$ cat src/rtl/hazard_scoreboard_ctrl.sv
// rtl/hazard_scoreboard_ctrl.sv - pipeline hazard, scoreboard and exception drain controller
//
// Purpose:
//   Sits beside the decoder of the 5-stage core. Resolves EX/MEM/WB operand
//   forwarding, load-use bubbles, RAW/WAW hazards against multi-cycle (MC)
//   writers tracked in a register scoreboard, the in-flight MC op limit,
//   branch/jump flushes, and the exception drain/redirect sequence.
//
// Ports:
//   clk_i, rst_i                     clock, asynchronous active-high reset
//   rs1/rs2/rd_addr_id_i, rd_wen_id_i,
//   mc_op_id_i, jump_id_i            instruction currently in ID
//   rd_addr_{ex,mem,wb}_i            destination registers further down the pipe
//   reg_alu_wen_{ex,mem,wb}_i        ALU-result write enables
//   reg_mem_wen_{ex,mem,wb}_i        load-result write enables
//   mc_issue_i, mc_issue_rd_i        MC op enters the MC unit
//   mc_done_i, mc_done_rd_i          MC unit writes back
//   branch_decision_ex_i             taken branch resolved in EX
//   exc_mem_i                        exception raised in MEM
//   fwd_op1_o, fwd_op2_o             forwarding selects (0 none .. 5 WB_RDATA)
//   stall_*_o, flush_*_o             stage hold / bubble strobes
//   redirect_o                       one-cycle fetch-from-trap-vector pulse
//   busy_o                           exception sequence in progress
//   outstanding_o                    in-flight MC op count

module hazard_scoreboard_ctrl #(
    parameter int NUM_REGS        = 32,
    parameter int ADDR_W          = $clog2(NUM_REGS),
    parameter int MAX_OUTSTANDING = 2,
    parameter int CNT_W           = $clog2(MAX_OUTSTANDING + 1)
) (
    input  logic              clk_i,
    input  logic              rst_i,
    input  logic [ADDR_W-1:0] rs1_addr_id_i,
    input  logic [ADDR_W-1:0] rs2_addr_id_i,
    input  logic [ADDR_W-1:0] rd_addr_id_i,
    input  logic              rd_wen_id_i,
    input  logic              mc_op_id_i,
    input  logic              jump_id_i,
    input  logic [ADDR_W-1:0] rd_addr_ex_i,
    input  logic [ADDR_W-1:0] rd_addr_mem_i,
    input  logic [ADDR_W-1:0] rd_addr_wb_i,
    input  logic              reg_alu_wen_ex_i,
    input  logic              reg_alu_wen_mem_i,
    input  logic              reg_alu_wen_wb_i,
    input  logic              reg_mem_wen_ex_i,
    input  logic              reg_mem_wen_mem_i,
    input  logic              reg_mem_wen_wb_i,
    input  logic              mc_issue_i,
    input  logic [ADDR_W-1:0] mc_issue_rd_i,
    input  logic              mc_done_i,
    input  logic [ADDR_W-1:0] mc_done_rd_i,
    input  logic              branch_decision_ex_i,
    input  logic              exc_mem_i,
    output logic [2:0]        fwd_op1_o,
    output logic [2:0]        fwd_op2_o,
    output logic              stall_if_o,
    output logic              stall_id_o,
    output logic              stall_ex_o,
    output logic              stall_mem_o,
    output logic              flush_id_o,
    output logic              flush_ex_o,
    output logic              flush_mem_o,
    output logic              flush_wb_o,
    output logic              redirect_o,
    output logic              busy_o,
    output logic [CNT_W-1:0]  outstanding_o
);

    typedef enum logic [1:0] {
        ST_RUN,
        ST_DRAIN,
        ST_REDIRECT
    } state_t;

    localparam logic [2:0] FWD_NONE      = 3'd0;
    localparam logic [2:0] FWD_EX_ALU    = 3'd1;
    localparam logic [2:0] FWD_MEM_ALU   = 3'd2;
    localparam logic [2:0] FWD_MEM_RDATA = 3'd3;
    localparam logic [2:0] FWD_WB_ALU    = 3'd4;
    localparam logic [2:0] FWD_WB_RDATA  = 3'd5;

    localparam logic [CNT_W-1:0] MAX_CNT = CNT_W'(MAX_OUTSTANDING);
    localparam logic [CNT_W-1:0] ONE_CNT = CNT_W'(1);

    state_t              state;
    state_t              state_n;
    logic [NUM_REGS-1:0] sb;
    logic [NUM_REGS-1:0] sb_n;
    logic [CNT_W-1:0]    cnt;
    logic [CNT_W-1:0]    cnt_n;
    logic                redirect_q;
    logic                busy_q;

    logic                done_hit;
    logic                load_use;
    logic                sb_hazard;
    logic                hazard;

    logic [2:0]          fwd1_c;
    logic [2:0]          fwd2_c;
    logic                stall_if_c;
    logic                stall_id_c;
    logic                flush_id_c;
    logic                flush_ex_c;
    logic                flush_mem_c;

    // Youngest writer wins: EX, then MEM, then WB. A load in EX has no data
    // yet, so only an ALU write in EX can forward; the load-use bubble covers it.
    function automatic logic [2:0] fwd_sel(input logic [ADDR_W-1:0] rs);
        logic [2:0] sel;
        sel = FWD_NONE;
        if (rs != '0) begin
            if (reg_alu_wen_ex_i && (rd_addr_ex_i == rs)) begin
                sel = FWD_EX_ALU;
            end else if (rd_addr_mem_i == rs && reg_alu_wen_mem_i) begin
                sel = FWD_MEM_ALU;
            end else if (rd_addr_mem_i == rs && reg_mem_wen_mem_i) begin
                sel = FWD_MEM_RDATA;
            end else if (rd_addr_wb_i == rs && reg_alu_wen_wb_i) begin
                sel = FWD_WB_ALU;
            end else if (rd_addr_wb_i == rs && reg_mem_wen_wb_i) begin
                sel = FWD_WB_RDATA;
            end
        end
        return sel;
    endfunction

    always_comb begin
        fwd1_c = fwd_sel(rs1_addr_id_i);
        fwd2_c = fwd_sel(rs2_addr_id_i);
    end

    // Scoreboard and outstanding counter next-state.
    // A completion for a register that is not marked busy is treated as
    // spurious and does not touch the count.
    always_comb begin
        done_hit = mc_done_i && sb[mc_done_rd_i];

        sb_n = sb;
        if (mc_done_i) begin
            sb_n[mc_done_rd_i] = 1'b0;
        end
        // Set after clear so a same-register issue wins over its completion.
        if (mc_issue_i) begin
            sb_n[mc_issue_rd_i] = 1'b1;
        end
        sb_n[0] = 1'b0;

        cnt_n = cnt;
        if (mc_issue_i && !done_hit && (cnt != MAX_CNT)) begin
            cnt_n = cnt + ONE_CNT;
        end else if (!mc_issue_i && done_hit && (cnt != '0)) begin
            cnt_n = cnt - ONE_CNT;
        end
    end

    // Hazard detection for the instruction in ID.
    always_comb begin
        load_use  = reg_mem_wen_ex_i && (rd_addr_ex_i != '0) &&
                    ((rd_addr_ex_i == rs1_addr_id_i) || (rd_addr_ex_i == rs2_addr_id_i));
        sb_hazard = sb[rs1_addr_id_i] || sb[rs2_addr_id_i] ||
                    (rd_wen_id_i && sb[rd_addr_id_i]) ||
                    (mc_op_id_i && (cnt == MAX_CNT));
        hazard    = load_use || sb_hazard;
    end

    // Exception sequencing. The drain decision looks at the count after this
    // cycle's issue/done so a completion on the exception cycle is not missed.
    always_comb begin
        state_n = state;
        case (state)
            ST_RUN: begin
                if (exc_mem_i) begin
                    state_n = (cnt_n != '0) ? ST_DRAIN : ST_REDIRECT;
                end
            end
            ST_DRAIN: begin
                if (cnt_n == '0) begin
                    state_n = ST_REDIRECT;
                end
            end
            ST_REDIRECT: begin
                state_n = ST_RUN;
            end
            default: begin
                state_n = ST_RUN;
            end
        endcase
    end

    // Stall/flush strobes. Exception beats branch beats jump/hazard stalls.
    always_comb begin
        stall_if_c  = 1'b0;
        stall_id_c  = 1'b0;
        flush_id_c  = 1'b0;
        flush_ex_c  = 1'b0;
        flush_mem_c = 1'b0;
        case (state)
            ST_RUN: begin
                if (exc_mem_i) begin
                    flush_id_c  = 1'b1;
                    flush_ex_c  = 1'b1;
                    flush_mem_c = 1'b1;
                end else if (branch_decision_ex_i) begin
                    flush_id_c  = 1'b1;
                    flush_ex_c  = 1'b1;
                end else begin
                    flush_id_c  = jump_id_i;
                    // Hold IF/ID and inject a bubble into EX.
                    stall_if_c  = hazard;
                    stall_id_c  = hazard;
                    flush_ex_c  = hazard;
                end
            end
            ST_DRAIN: begin
                // Fetch is frozen while the MC unit empties; everything younger
                // than the trapping instruction keeps being squashed.
                stall_if_c  = 1'b1;
                flush_id_c  = 1'b1;
                flush_ex_c  = 1'b1;
                flush_mem_c = 1'b1;
            end
            ST_REDIRECT: begin
                flush_id_c  = 1'b1;
            end
            default: begin
                stall_if_c  = 1'b0;
            end
        endcase
    end

    always_ff @(posedge clk_i or posedge rst_i) begin
        if (rst_i) begin
            state      <= ST_RUN;
            sb         <= '0;
            cnt        <= '0;
            redirect_q <= 1'b0;
            busy_q     <= 1'b0;
        end else begin
            state      <= state_n;
            sb         <= sb_n;
            cnt        <= cnt_n;
            redirect_q <= (state_n == ST_REDIRECT);
            busy_q     <= (state_n != ST_RUN);
        end
    end

    // Combinational strobes are forced low while reset is held so the pipeline
    // sees a quiet controller regardless of what the stages present.
    assign fwd_op1_o     = rst_i ? 3'd0 : fwd1_c;
    assign fwd_op2_o     = rst_i ? 3'd0 : fwd2_c;
    assign stall_if_o    = stall_if_c  && !rst_i;
    assign stall_id_o    = stall_id_c  && !rst_i;
    assign flush_id_o    = flush_id_c  && !rst_i;
    assign flush_ex_o    = flush_ex_c  && !rst_i;
    assign flush_mem_o   = flush_mem_c && !rst_i;
    assign stall_ex_o    = 1'b0;
    assign stall_mem_o   = 1'b0;
    assign flush_wb_o    = 1'b0;
    assign redirect_o    = redirect_q;
    assign busy_o        = busy_q;
    assign outstanding_o = cnt;

endmodule

$ cat config.mk
export PLATFORM = ihp-sg13g2
export DESIGN_NAME = hazard_scoreboard_ctrl
export DESIGN_NICKNAME = d
export VERILOG_FILES = /design/src/rtl/hazard_scoreboard_ctrl.sv
export SDC_FILE = /design/constraint.sdc
export NUM_CORES = 1
export LEC_CHECK = 0
export BUFFER_PORTS_ARGS = -buffer_cell sg13g2_buf_2
export CAP_MARGIN = 15
export CORE_MARGIN = 20
export CORE_UTILIZATION = 30
export CTS_CLUSTER_SIZE = 7
export DETAILED_ROUTE_END_ITERATION = 8
export GPL_ROUTABILITY_DRIVEN = 0
export MAX_ROUTING_LAYER = Metal4
export SLEW_MARGIN = 20
export SYNTH_ARGS = -nofsm -noshare
export SYNTH_HDL_FRONTEND = slang
export SYNTH_SLANG_ARGS = --single-unit
$ cat constraint.sdc
create_clock -name clk_i -period 3.6 [get_ports clk_i]
set_input_delay 1.08 -clock clk_i [delete_from_list [all_inputs] [get_ports clk_i]]
set_output_delay 1.08 -clock clk_i [all_outputs]
set_load 0.02 [all_outputs]
==> metrics.md, run 1 <==
| Metric | Value |
|---|---|
| Delay of the slowest cell on the worst path | `0.20 ns` |
| Multiplexer area fraction after synthesis | `0.203` |
| CTS tree | `done` |
| Count of mapped cells out of synthesis | `385` |
| Remaining Overflow, GRT | `0` |
| Commonest register cell after synthesis | `dfrbpq_1` |
| Post-synthesis share of cell area spent on xor and xnor gates | `0.0707` |
| Gate family responsible for the most delay along the worst path | `buffers and inverters` |
| P per Cell Area | `about 220 nW/um2` |
| Hold buffer count at cts | `0` |
| Number of levels in the clock H-tree | `3` |
| Resized Gates After CTS | `0` |
| Maximum number of pins on one net before global-route repair | `9` |
| Final number of hold-violating endpoints | `0` |
| Synthesized area per cell | `16.0 um2` |
| Number of global-route vias before repair | `approximately 3300` |
| # rows | `37` |
| Effective utilization at floorplan | `0.308` |
| Max IR drop VDD | `between 0.002 and 0.0025 V` |
| Ratio of cells with drive above 1 in the final layout | `0.200` |
| Antenna Nets Post-Route | `0` |
| HPWL after detailed placement | `12300 um` |
| Inserted Clock Buffers | `9` |
| Required time worst endpoint | `2.52 ns` |
| Diodes inserted | `0` |
| Max-cap violations | `0` |
| Multi-input gate area in the final layout | `3850 um2` |
| Number of endpoints failing setup at the final stage | `0` |
| Signed area change from the synthesized netlist to the final layout | `9.63%` |
| Number of top-level pins | `73` |
| Ranking of synthesized cells by area | `dfrbpq_1 29%, mux4_1 17%, o21ai_1 10%` |
| Largest family of logic cells by synthesized area | `simple AND/OR/NAND/NOR gates` |
| Worst min-delay path class | `flop to flop` |
| Total negative setup slack | `0 ns` |
| Share of synthesized cell area in and, or, nand and nor gates | `0.211` |
| Synth area leader | `dfrbpq_1` |
| Clock latency on the worst-skew pair | `0.17 ns` |
| Synthesis Warnings | `1` |
| Critical path, cell by cell | `buf_2 -> buf_1 -> mux2_1 -> a221oi_1 -> a221oi_1 -> nor4_2 -> a21oi_1 -> buf_2` |
| Via-per-instance ratio | `7.17` |
| Clock slew seen by the registers of the worst setup and hold paths | `0.02 ns` |
| Metal3 layer wire length in the routed design | `7250 um` |
| Count of state elements after synthesis | `36` |
| Transition time of the tightest slew-check pin | `0.469 ns` |
| Fillcell total | `1317` |
| CTS root buf | `buf_8` |
| Design Power | `1490 uW` |
| Unrepaired setup endpoints after global routing | `false` |
| Worst rel slew slack | `0.813` |
| Area taken by flip-flops and latches | `approximately 1800 um2` |
| Area of the die | `33600 um2` |
| Standard cell with the maximum stage delay on the critical path | `mux2_1` |
| Antenna violations before repair | `0` |
| Category of the worst setup path capture point | `primary output` |
| Number of buffers added for setup after CTS | `0` |
| Category of the most critical setup path | `input pin to primary output` |
| Run status | `finished, final reports clean` |
| Top cell type's share of synthesized area | `0.286` |
| Fin crit share | `0.933` |
| Wire length of the first global-routing pass | `about 23000 um` |
| Clk buf depth | `2` |
| Horiz. Die Dim | `183 um` |
| Unique cell type count in the Yosys netlist | `38` |
| Detailed router's first-iteration violation count | `189` |
| Drt wl/cell | `34.3 um` |
| Max frequency | `approximately 0.30 GHz` |
| Total Metal4 wirelength after detailed routing | `919 um` |
| Number of detailed-routing iterations run before antenna repair | `4` |
| Fraction of the core area covered by cells at the end of the flow | `0.338` |
| Number of tapcells | `0` |
| Worst-path maximum fanout | `8` |
| Routed length on Metal2 | `7280 um` |
| Buffers and inverters on the worst path | `3` |
| Worst setup skew after layout | `0.00233 ns` |
| Count of nets after finishing | `503` |
| Post-synthesis instance area | `6160 um2` |
| Data arrival time of the critical path | `2.28 ns` |
| Sequential fraction of the synthesis area | `0.286` |
| Routed Wire Length | `15500 um` |
| Pins over their fanout limit | `0` |
| Vertical extent of the die | `around 180 um` |
| Compound-cell area share of the yosys netlist | `0.141` |
| Post-route minimum period | `3.36 ns` |
| Final Max Slew Viols | `0` |
| PortBufs | `69` |
| Worst Setup Start Kind | `input pin` |
| Standard cell core area | `20000 um2` |
| Leakage power | `0.861 uW` |
| Total GRT Usage | `0.0856` |
| Number of remaining DRC errors | `0` |
| CTS sink count | `36` |
| DR vias | `3226` |
cells in the final DEF (no fill, tap or decap), types with 2 or more instances in the layout:
master and instances:
nor2_1 22, mux2_1 10, xnor2_1 14, nor4_1 6, mux4_1 28, and2_1 2, a22oi_1 4, buf_8 10
o21ai_1 71, and4_1 3, nor3_1 14, buf_2 70, nor4_2 4, inv_1 20, tielo 3, and3_1 2
nand2b_2 2, a221oi_1 5, dfrbpq_1 36, nand3_1 14, nand2b_1 13, xor2_1 16, nor2b_1 9, buf_1 19
or3_1 2, or2_1 7, nand2_1 15, nand4_1 6, a21oi_1 9, or4_1 2, nand3b_1 7
cell type report:
cell class / instances / share of cell area
clock inverter: 4 / 0.00322
sequential: 36 / 0.261
clock buffer: 9 / 0.0314
timing repair buffer: 90 / 0.118
multi-input combinational: 292 / 0.570
inverter: 16 / 0.0129
tie: 3 / 0.00322
synth_stat cells (3+ instances only):
| cell | number |
|---|---|
| nand2_1 | 15 |
| dfrbpq_1 | 36 |
| a22oi_1 | 4 |
| o21ai_1 | 71 |
| inv_1 | 16 |
| mux2_1 | 10 |
| nand3_1 | 14 |
| nor4_2 | 4 |
| buf_2 | 10 |
| nand3b_1 | 7 |
| nor3_1 | 14 |
| buf_4 | 7 |
| nand2b_1 | 13 |
| a221oi_1 | 5 |
| or2_1 | 7 |
| a21oi_1 | 9 |
| and4_1 | 3 |
| xnor2_1 | 14 |
| buf_1 | 20 |
| nor4_1 | 6 |
| nand4_1 | 6 |
| mux4_1 | 28 |
| nor2b_1 | 9 |
| nor2_1 | 22 |
| xor2_1 | 16 |
worst min-delay path, delay by kind of cell (launching register included):
kind | cells | cell delay (ns)
AO/OA/AOI/OAI | 2 | 0.10
flip-flops | 1 | 0.22
power breakdown:
group          switching (uW)  internal [uW]
clock                     113            187
combinational             203            206
sequential                108            677
total                     424           1070
flip-flops by register name, indices dropped and copies added (netlist names):
signal / flops
busy_o: 1
redirect_o: 1
state: 1
outstanding_o: 2
sb: 31
worst paths after layout:
| kind | cells past startpoint | slack, ns | from | end |
|---|---|---|---|---|
| worst max-delay path | 8 | 0.24 | rs1_addr_id_i[2] | stall_id_o |
| worst min-delay path | 2 | 0.36 | sb[11] | sb[11] |
| worst max register to register | 6 | 2.27 | sb[6] | state[0] |
| worst min register to register | 2 | 0.36 | sb[11] | sb[11] |
| max in group asynchronous | 5 | 1.70 | rst_i | state[0] |
| min in group asynchronous | 2 | 1.31 | rst_i | sb[4] |
metal layers:
layer / up-vias / share of wire / global-route usage
Metal2: 1511 / 0.47 / 0.148
Metal3: 136 / 0.47 / 0.101
Metal4: 0 / 0.059 / 0.00350
Metal5: - / 0 / -
Metal1: 1579 / - / -
metrics by stage:
stage | setup WS, ns | instances | hold slack, ns | area [um2]
6_report | 0.240 | 450 | 0.361 | 6750
5_1_grt | 0.112 | 450 | 0.385 | 6750
4_1_cts | 0.231 | 450 | 0.356 | 6750
3_5_place_dp | 0.232 | 437 | 0.349 | 6520
3_3_place_gp | 0.266 | 437 | 0.346 | 6520
2_1_floorplan | 0.390 | 387 | 0.298 | 6170
kinds of logic (layout without fill, tap and decap cells):
kind of cell              after synthesis  count (layout)
and+or+nand+nor                       133             133
AOI/OAI and AO/OA                      91              91
buffers and inverters                  56             119
muxes                                  38              38
DFF                                    36              36
xor gates and xnor gates               30              30
other                                   1               3
Power figures use the tool's default switching activity.
==> run 2, diff against run 1 <==
- RECOVER_POWER: default -> 50
==> metrics.md, run 2 (synthesized netlist as in run 1, its figures left out) <==
| Metric | Value |
|---|---|
| Metal3 layer wire length in the routed design | `7250 um (about the same)` |
| Top library cells by usage in the layout, fill and taps aside | `71 x o21ai_1, 63 x buf_2, 36 x dfrbpq_1` |
| Transition time of the tightest slew-check pin | `0.473 ns (+0.00459 ns)` |
| Signed area change from the synthesized netlist to the final layout | `9.43%` |
| Number of levels in the clock H-tree | `3 (unchanged)` |
| Maximum number of pins on one net before global-route repair | `9 (unchanged)` |
| Worst Setup Start Kind | `input pin` |
| Standard cell with the maximum stage delay on the critical path | `mux2_1` |
| Number of top-level pins | `73 (unchanged)` |
| Detailed router's first-iteration violation count | `207 (+9.5%)` |
| Antenna violations before repair | `0 (unchanged)` |
| Resized Gates After CTS | `0 (unchanged)` |
| Fraction of the core area covered by cells at the end of the flow | `0.337 (-0.000635)` |
| Unrepaired setup endpoints after global routing | `false` |
| Count of nets after finishing | `503 (unchanged)` |
| Effective utilization at floorplan | `0.308 (unchanged)` |
| Number of tapcells | `0 (unchanged)` |
| Via-per-instance ratio | `7.20 (+0.46%)` |
| Clock slew seen by the registers of the worst setup and hold paths | `0.02 ns (about the same)` |
| Diodes inserted | `0 (unchanged)` |
| Ratio of cells with drive above 1 in the final layout | `0.184 (-0.0156)` |
| Worst r2r dst | `state[0]` |
| Sequential share of power | `0.527 (+0.002)` |
| Worst hold slack | `0.361 ns (-0.000574 ns)` |
| Beginning of the worst hold path | `sb[11]` |
| Register-to-register setup slack | `2.26 ns (about the same)` |
| Remaining Overflow, GRT | `0 (unchanged)` |
| CTS tree | `done` |
| Drt wl/cell | `34.3 um (about the same)` |
| DR vias | `3241 (+0.46%)` |
| Switching part of the total power | `0.284 (+0.000676)` |
| Clock latency on the worst-skew pair | `0.17 ns (about the same)` |
| Number of global-route vias before repair | `3279 (unchanged)` |
| Fin crit share | `0.934 (about the same)` |
| Hold Path Sink | `sb[11]` |
| CTS root buf | `buf_8` |
| Worst setup skew after layout | `0.00235 ns (+0.0000123 ns)` |
| Max-cap violations | `0 (unchanged)` |
| Switching Power | `423 uW (about the same)` |
| Category of the most critical setup path | `input pin to primary output` |
| Delay of the slowest cell on the worst path | `0.20 ns (about the same)` |
| Design Power | `1490 uW (-0.28%)` |
| Total GRT Usage | `0.0856 (unchanged)` |
| Number of cells in the finished layout apart from fillers | `450 (unchanged)` |
| Number of remaining DRC errors | `0 (unchanged)` |
| Number of detailed-routing iterations run before antenna repair | `4 (unchanged)` |
| Largest register by flop count | `sb` |
| Routed Wire Length | `15500 um (about the same)` |
| HPWL after detailed placement | `12300 um (unchanged)` |
| Worst rel slew slack | `0.811 (-0.00183)` |
| Clk buf depth | `2 (unchanged)` |
| FF-to-FF Start | `sb[6]` |
| PortBufs | `69 (unchanged)` |
| Category of the worst setup path capture point | `primary output` |
| Critical path, cell by cell | `buf_2 -> buf_1 -> mux2_1 -> a221oi_1 -> a221oi_1 -> nor4_2 -> a21oi_1 -> buf_2` |
| Wire length of the first global-routing pass | `23300 um (unchanged)` |
| Required time worst endpoint | `2.52 ns (about the same)` |
| Data arrival time of the critical path | `2.28 ns (about the same)` |
| Worst min-delay path class | `flop to flop` |
| Number of buffers added for setup after CTS | `0 (unchanged)` |
| Leakage power | `0.861 uW (about the same)` |
| Post-route minimum period | `3.36 ns (+0.00305 ns)` |
| # rows | `37 (unchanged)` |
| Cell-internal power | `1070 uW (-0.37%)` |
| CTS sink count | `36 (unchanged)` |
| Max frequency | `0.297 GHz (about the same)` |
| Total negative setup slack | `0 ns (unchanged)` |
| Combinational Power Share | `0.272 (-0.002)` |
| Inserted Clock Buffers | `9 (unchanged)` |
| Number of endpoints failing setup at the final stage | `0 (unchanged)` |
| Logic depth of the worst register-to-register path | `6 (unchanged)` |
| Run status | `finished, final reports clean` |
| Horiz. Die Dim | `183 um (unchanged)` |
| Total Metal4 wirelength after detailed routing | `870 um (-5.3%)` |
| Max reg flops | `31 (unchanged)` |
| Area of the die | `33600 um2 (unchanged)` |
| Cell depth of the worst hold path | `2 (unchanged)` |
| Antenna Nets Post-Route | `0 (unchanged)` |
| Max IR drop VDD | `0.00249 V (about the same)` |
| Worst-path maximum fanout | `8 (unchanged)` |
| Most common cell after layout, fill and taps aside | `o21ai_1` |
| Vertical extent of the die | `183 um (unchanged)` |
| Standard cell core area | `20000 um2 (unchanged)` |
| Clock network power share | `0.202 (about the same)` |
| Final number of hold-violating endpoints | `0 (unchanged)` |
| Total instance count after detailed placement | `437 (unchanged)` |
| Final Max Slew Viols | `0 (unchanged)` |
| Pins over their fanout limit | `0 (unchanged)` |
| Hold buffer count at cts | `0 (unchanged)` |
| Routed length on Metal2 | `7330 um (+0.66%)` |
| P per Cell Area | `221 nW/um2 (about the same)` |
==> run 2: worst max path at each step <==
stage	start	endpoint
2_1_floorplan	rs2_addr_id_i[1]	flush_ex_o
3_3_place_gp	rs1_addr_id_i[2]	flush_ex_o
3_5_place_dp	rs1_addr_id_i[2]	stall_if_o
4_1_cts	rs2_addr_id_i[2]	stall_if_o
5_1_grt	rs1_addr_id_i[2]	stall_if_o
6_report	rs1_addr_id_i[2]	stall_id_o
==> run 2: layout make-up <==
type	count	area, um2
fillers	1319	13300
multi-input cells	292	3850
flip-flops and latches	36	1760
repair buffers	90	784
clock buffers	9	212
inverters	16	87.1
clock inverters	4	21.8
tie cells	3	21.8
==> run 2: stage by stage <==
step / setup WS, ns / area [um2]
2_1_floorplan: 0.390 / 6170
3_3_place_gp: 0.266 / 6520
3_5_place_dp: 0.232 / 6520
4_1_cts: 0.231 / 6750
5_1_grt: 0.112 / 6740
6_report: 0.237 / 6740
==> run 2: per-layer routing <==
layer,track usage,share of wire
Metal5,-,0
Metal4,0.00350,0.056
Metal3,0.101,0.47
Metal2,0.148,0.47
==> run 2: worst max-delay path, delay by kind of cell <==
| family | cells | cell delay (ns) |
|---|---|---|
| simple gates | 1 | 0.19 |
| compound gates | 3 | 0.38 |
| buf+inv | 3 | 0.43 |
| mux | 1 | 0.20 |
==> run 2: power by group through the flow <==
stage	Sequential [uW]	Combinational [uW]	Clock, uW
3_3_place_gp	785	395	0
3_5_place_dp	785	405	0
5_1_grt	795	445	319
4_1_cts	782	408	304
6_report	785	405	300
2_1_floorplan	743	309	0
==> run 3, diff against run 2 <==
- ABC_CLOCK_PERIOD_IN_PS: default -> 3600
- BUFFER_PORTS_ARGS: -buffer_cell sg13g2_buf_2 -> -buffer_cell sg13g2_buf_4
==> metrics.md, run 3 (synthesized netlist as in run 1, its figures left out) <==
| Metric | Value |
|---|---|
| Unrepaired setup endpoints after global routing | `false` |
| Hold buffer count at cts | `0 (unchanged)` |
| Resized Gates After CTS | `0 (unchanged)` |
| Critical path, cell by cell | `buf_4 -> buf_2 -> mux2_1 -> mux4_1 -> mux2_1 -> nor4_2 -> a21oi_1 -> buf_4` |
| Required time worst endpoint | `2.52 ns (about the same)` |
| Routed length on Metal2 | `7830 um (+6.8%)` |
| CTS root buf | `buf_8` |
| Effective utilization at floorplan | `0.308 (unchanged)` |
| Worst-path maximum fanout | `7 (-1)` |
| P per Cell Area | `214 nW/um2 (-3.3%)` |
| Area taken by flip-flops and latches | `1760 um2 (unchanged)` |
| Worst min-delay path class | `flop to flop` |
| Count of nets after finishing | `504 (+0.20%)` |
| Top library cells by usage in the layout, fill and taps aside | `71 x o21ai_1, 61 x buf_4, 36 x dfrbpq_1` |
| Data arrival time of the critical path | `2.22 ns (-0.06 ns)` |
| Worst Setup Start Kind | `input pin` |
| CTS tree | `done` |
| Area of the die | `33600 um2 (unchanged)` |
| Most common cell after layout, fill and taps aside | `o21ai_1` |
| Design Power | `1510 uW (+1.4%)` |
| Max IR drop VDD | `0.00113 V (-54%)` |
| Fillcell total | `1292 (-2.0%)` |
| Signed area change from the synthesized netlist to the final layout | `14.8%` |
| Final Max Slew Viols | `0 (unchanged)` |
| Cell Area, Placed | `6890 um2 (+5.6%)` |
| Wire length of the first global-routing pass | `23700 um (+1.8%)` |
| Worst setup skew after layout | `0.00338 ns (+0.00104 ns)` |
| Total Metal4 wirelength after detailed routing | `781 um (-10%)` |
| Antenna violations before repair | `0 (unchanged)` |
| Max frequency | `0.303 GHz (+1.9%)` |
| Number of levels in the clock H-tree | `3 (unchanged)` |
| Delay of the slowest cell on the worst path | `0.19 ns (about the same)` |
| Diodes inserted | `0 (unchanged)` |
| Metal3 layer wire length in the routed design | `7310 um (+0.77%)` |
| Category of the worst setup path capture point | `primary output` |
| Clock slew seen by the registers of the worst setup and hold paths | `0.03 ns (about the same)` |
| Leakage power | `0.849 uW (-1.4%)` |
| Transition time of the tightest slew-check pin | `0.492 ns (+0.0183 ns)` |
| Via-per-instance ratio | `7.26 (+0.76%)` |
| PortBufs | `69 (unchanged)` |
| Drt wl/cell | `35.3 um (+2.8%)` |
| Horiz. Die Dim | `183 um (unchanged)` |
| HPWL after detailed placement | `12700 um (+3.1%)` |
| Maximum number of pins on one net before global-route repair | `9 (unchanged)` |
| Routed Wire Length | `15900 um (+3.0%)` |
| Number of tapcells | `0 (unchanged)` |
| Number of cells in the finished layout apart from fillers | `451 (+0.22%)` |
| DR vias | `3273 (+0.99%)` |
| Multi-input gate area in the final layout | `3850 um2 (unchanged)` |
| Worst rel slew slack | `0.804 (-0.00728)` |
| Clk buf depth | `2 (unchanged)` |
| Post-route minimum period | `3.30 ns (-0.0631 ns)` |
| Number of detailed-routing iterations run before antenna repair | `4 (unchanged)` |
| Run status | `finished, final reports clean` |
| Ratio of cells with drive above 1 in the final layout | `0.180 (-0.00484)` |
| Number of global-route vias before repair | `3256 (-0.70%)` |
| Clock latency on the worst-skew pair | `0.17 ns (about the same)` |
| Max reg flops | `31 (unchanged)` |
| Category of the most critical setup path | `input pin to primary output` |
| Total negative setup slack | `0 ns (unchanged)` |
| Number of endpoints failing setup at the final stage | `0 (unchanged)` |
| Max-cap violations | `0 (unchanged)` |
| Detailed router's first-iteration violation count | `307 (+48%)` |
| Pins over their fanout limit | `0 (unchanged)` |
| Antenna Nets Post-Route | `0 (unchanged)` |
| Remaining Overflow, GRT | `0 (unchanged)` |
| Standard cell with the maximum stage delay on the critical path | `mux4_1` |
| Total instance count after detailed placement | `438 (+0.23%)` |
| CTS sink count | `36 (unchanged)` |
| Largest register by flop count | `sb` |
| Inserted Clock Buffers | `9 (unchanged)` |
| Vertical extent of the die | `183 um (unchanged)` |
| Number of remaining DRC errors | `0 (unchanged)` |
| # rows | `37 (unchanged)` |
| Number of buffers added for setup after CTS | `0 (unchanged)` |
| Fraction of the core area covered by cells at the end of the flow | `0.353 (+0.0164)` |
| Cell area after layout | `7070 um2 (+4.9%)` |
| Number of top-level pins | `73 (unchanged)` |
| Standard cell core area | `20000 um2 (unchanged)` |
| Fin crit share | `0.917 (-0.0175)` |
| Final number of hold-violating endpoints | `0 (unchanged)` |
| Total GRT Usage | `0.0868 (+0.00118)` |
run 3: worst paths after layout:
kind | cells past startpoint | endpoint | from | slack, ns
worst max-delay path | 8 | flush_ex_o | rs2_addr_id_i[1] | 0.30
worst min-delay path | 2 | sb[22] | sb[22] | 0.37
worst max register to register | 6 | outstanding_o[1] | sb[9] | 2.28
worst min register to register | 2 | sb[22] | sb[22] | 0.37
max in group asynchronous | 5 | sb[7] | rst_i | 1.48
min in group asynchronous | 2 | sb[30] | rst_i | 1.37
run 3: stage by stage:
| stage | setup WS, ns | hold WS (ns) |
|---|---|---|
| 2_1_floorplan | 0.390 | 0.298 |
| 3_3_place_gp | 0.318 | 0.350 |
| 3_5_place_dp | 0.282 | 0.354 |
| 4_1_cts | 0.274 | 0.361 |
| 5_1_grt | 0.219 | 0.381 |
| 6_report | 0.300 | 0.368 |
run 3: cell type report:
cell class | count | area share
Multi-Input combinational cell | 292 | 0.545
Tie cell | 3 | 0.00308
Timing Repair Buffer | 91 | 0.157
Sequential cell | 36 | 0.249
Inverter | 16 | 0.0123
Clock buffer | 9 | 0.0300
Clock inverter | 4 | 0.00308
run 3: power by group:
group | internal [uW] | switching [uW]
combinational | 219 | 203
sequential | 677 | 114
clock | 187 | 111
total | 1080 | 428
run 3: layer usage:
layer	vias to the layer above	global-route usage	part of all wire
Metal5	-	-	0
Metal4	0	0.00255	0.049
Metal3	135	0.0994	0.46
Metal2	1557	0.155	0.49
Metal1	1581	-	-
run 3: worst max-delay path: cells and delay by family:
family / cells / cell delay (ns)
multiplexers: 3 / 0.51
buffers and inverters: 3 / 0.36
AND/OR/NAND/NOR: 1 / 0.15
AO/OA/AOI/OAI: 1 / 0.11
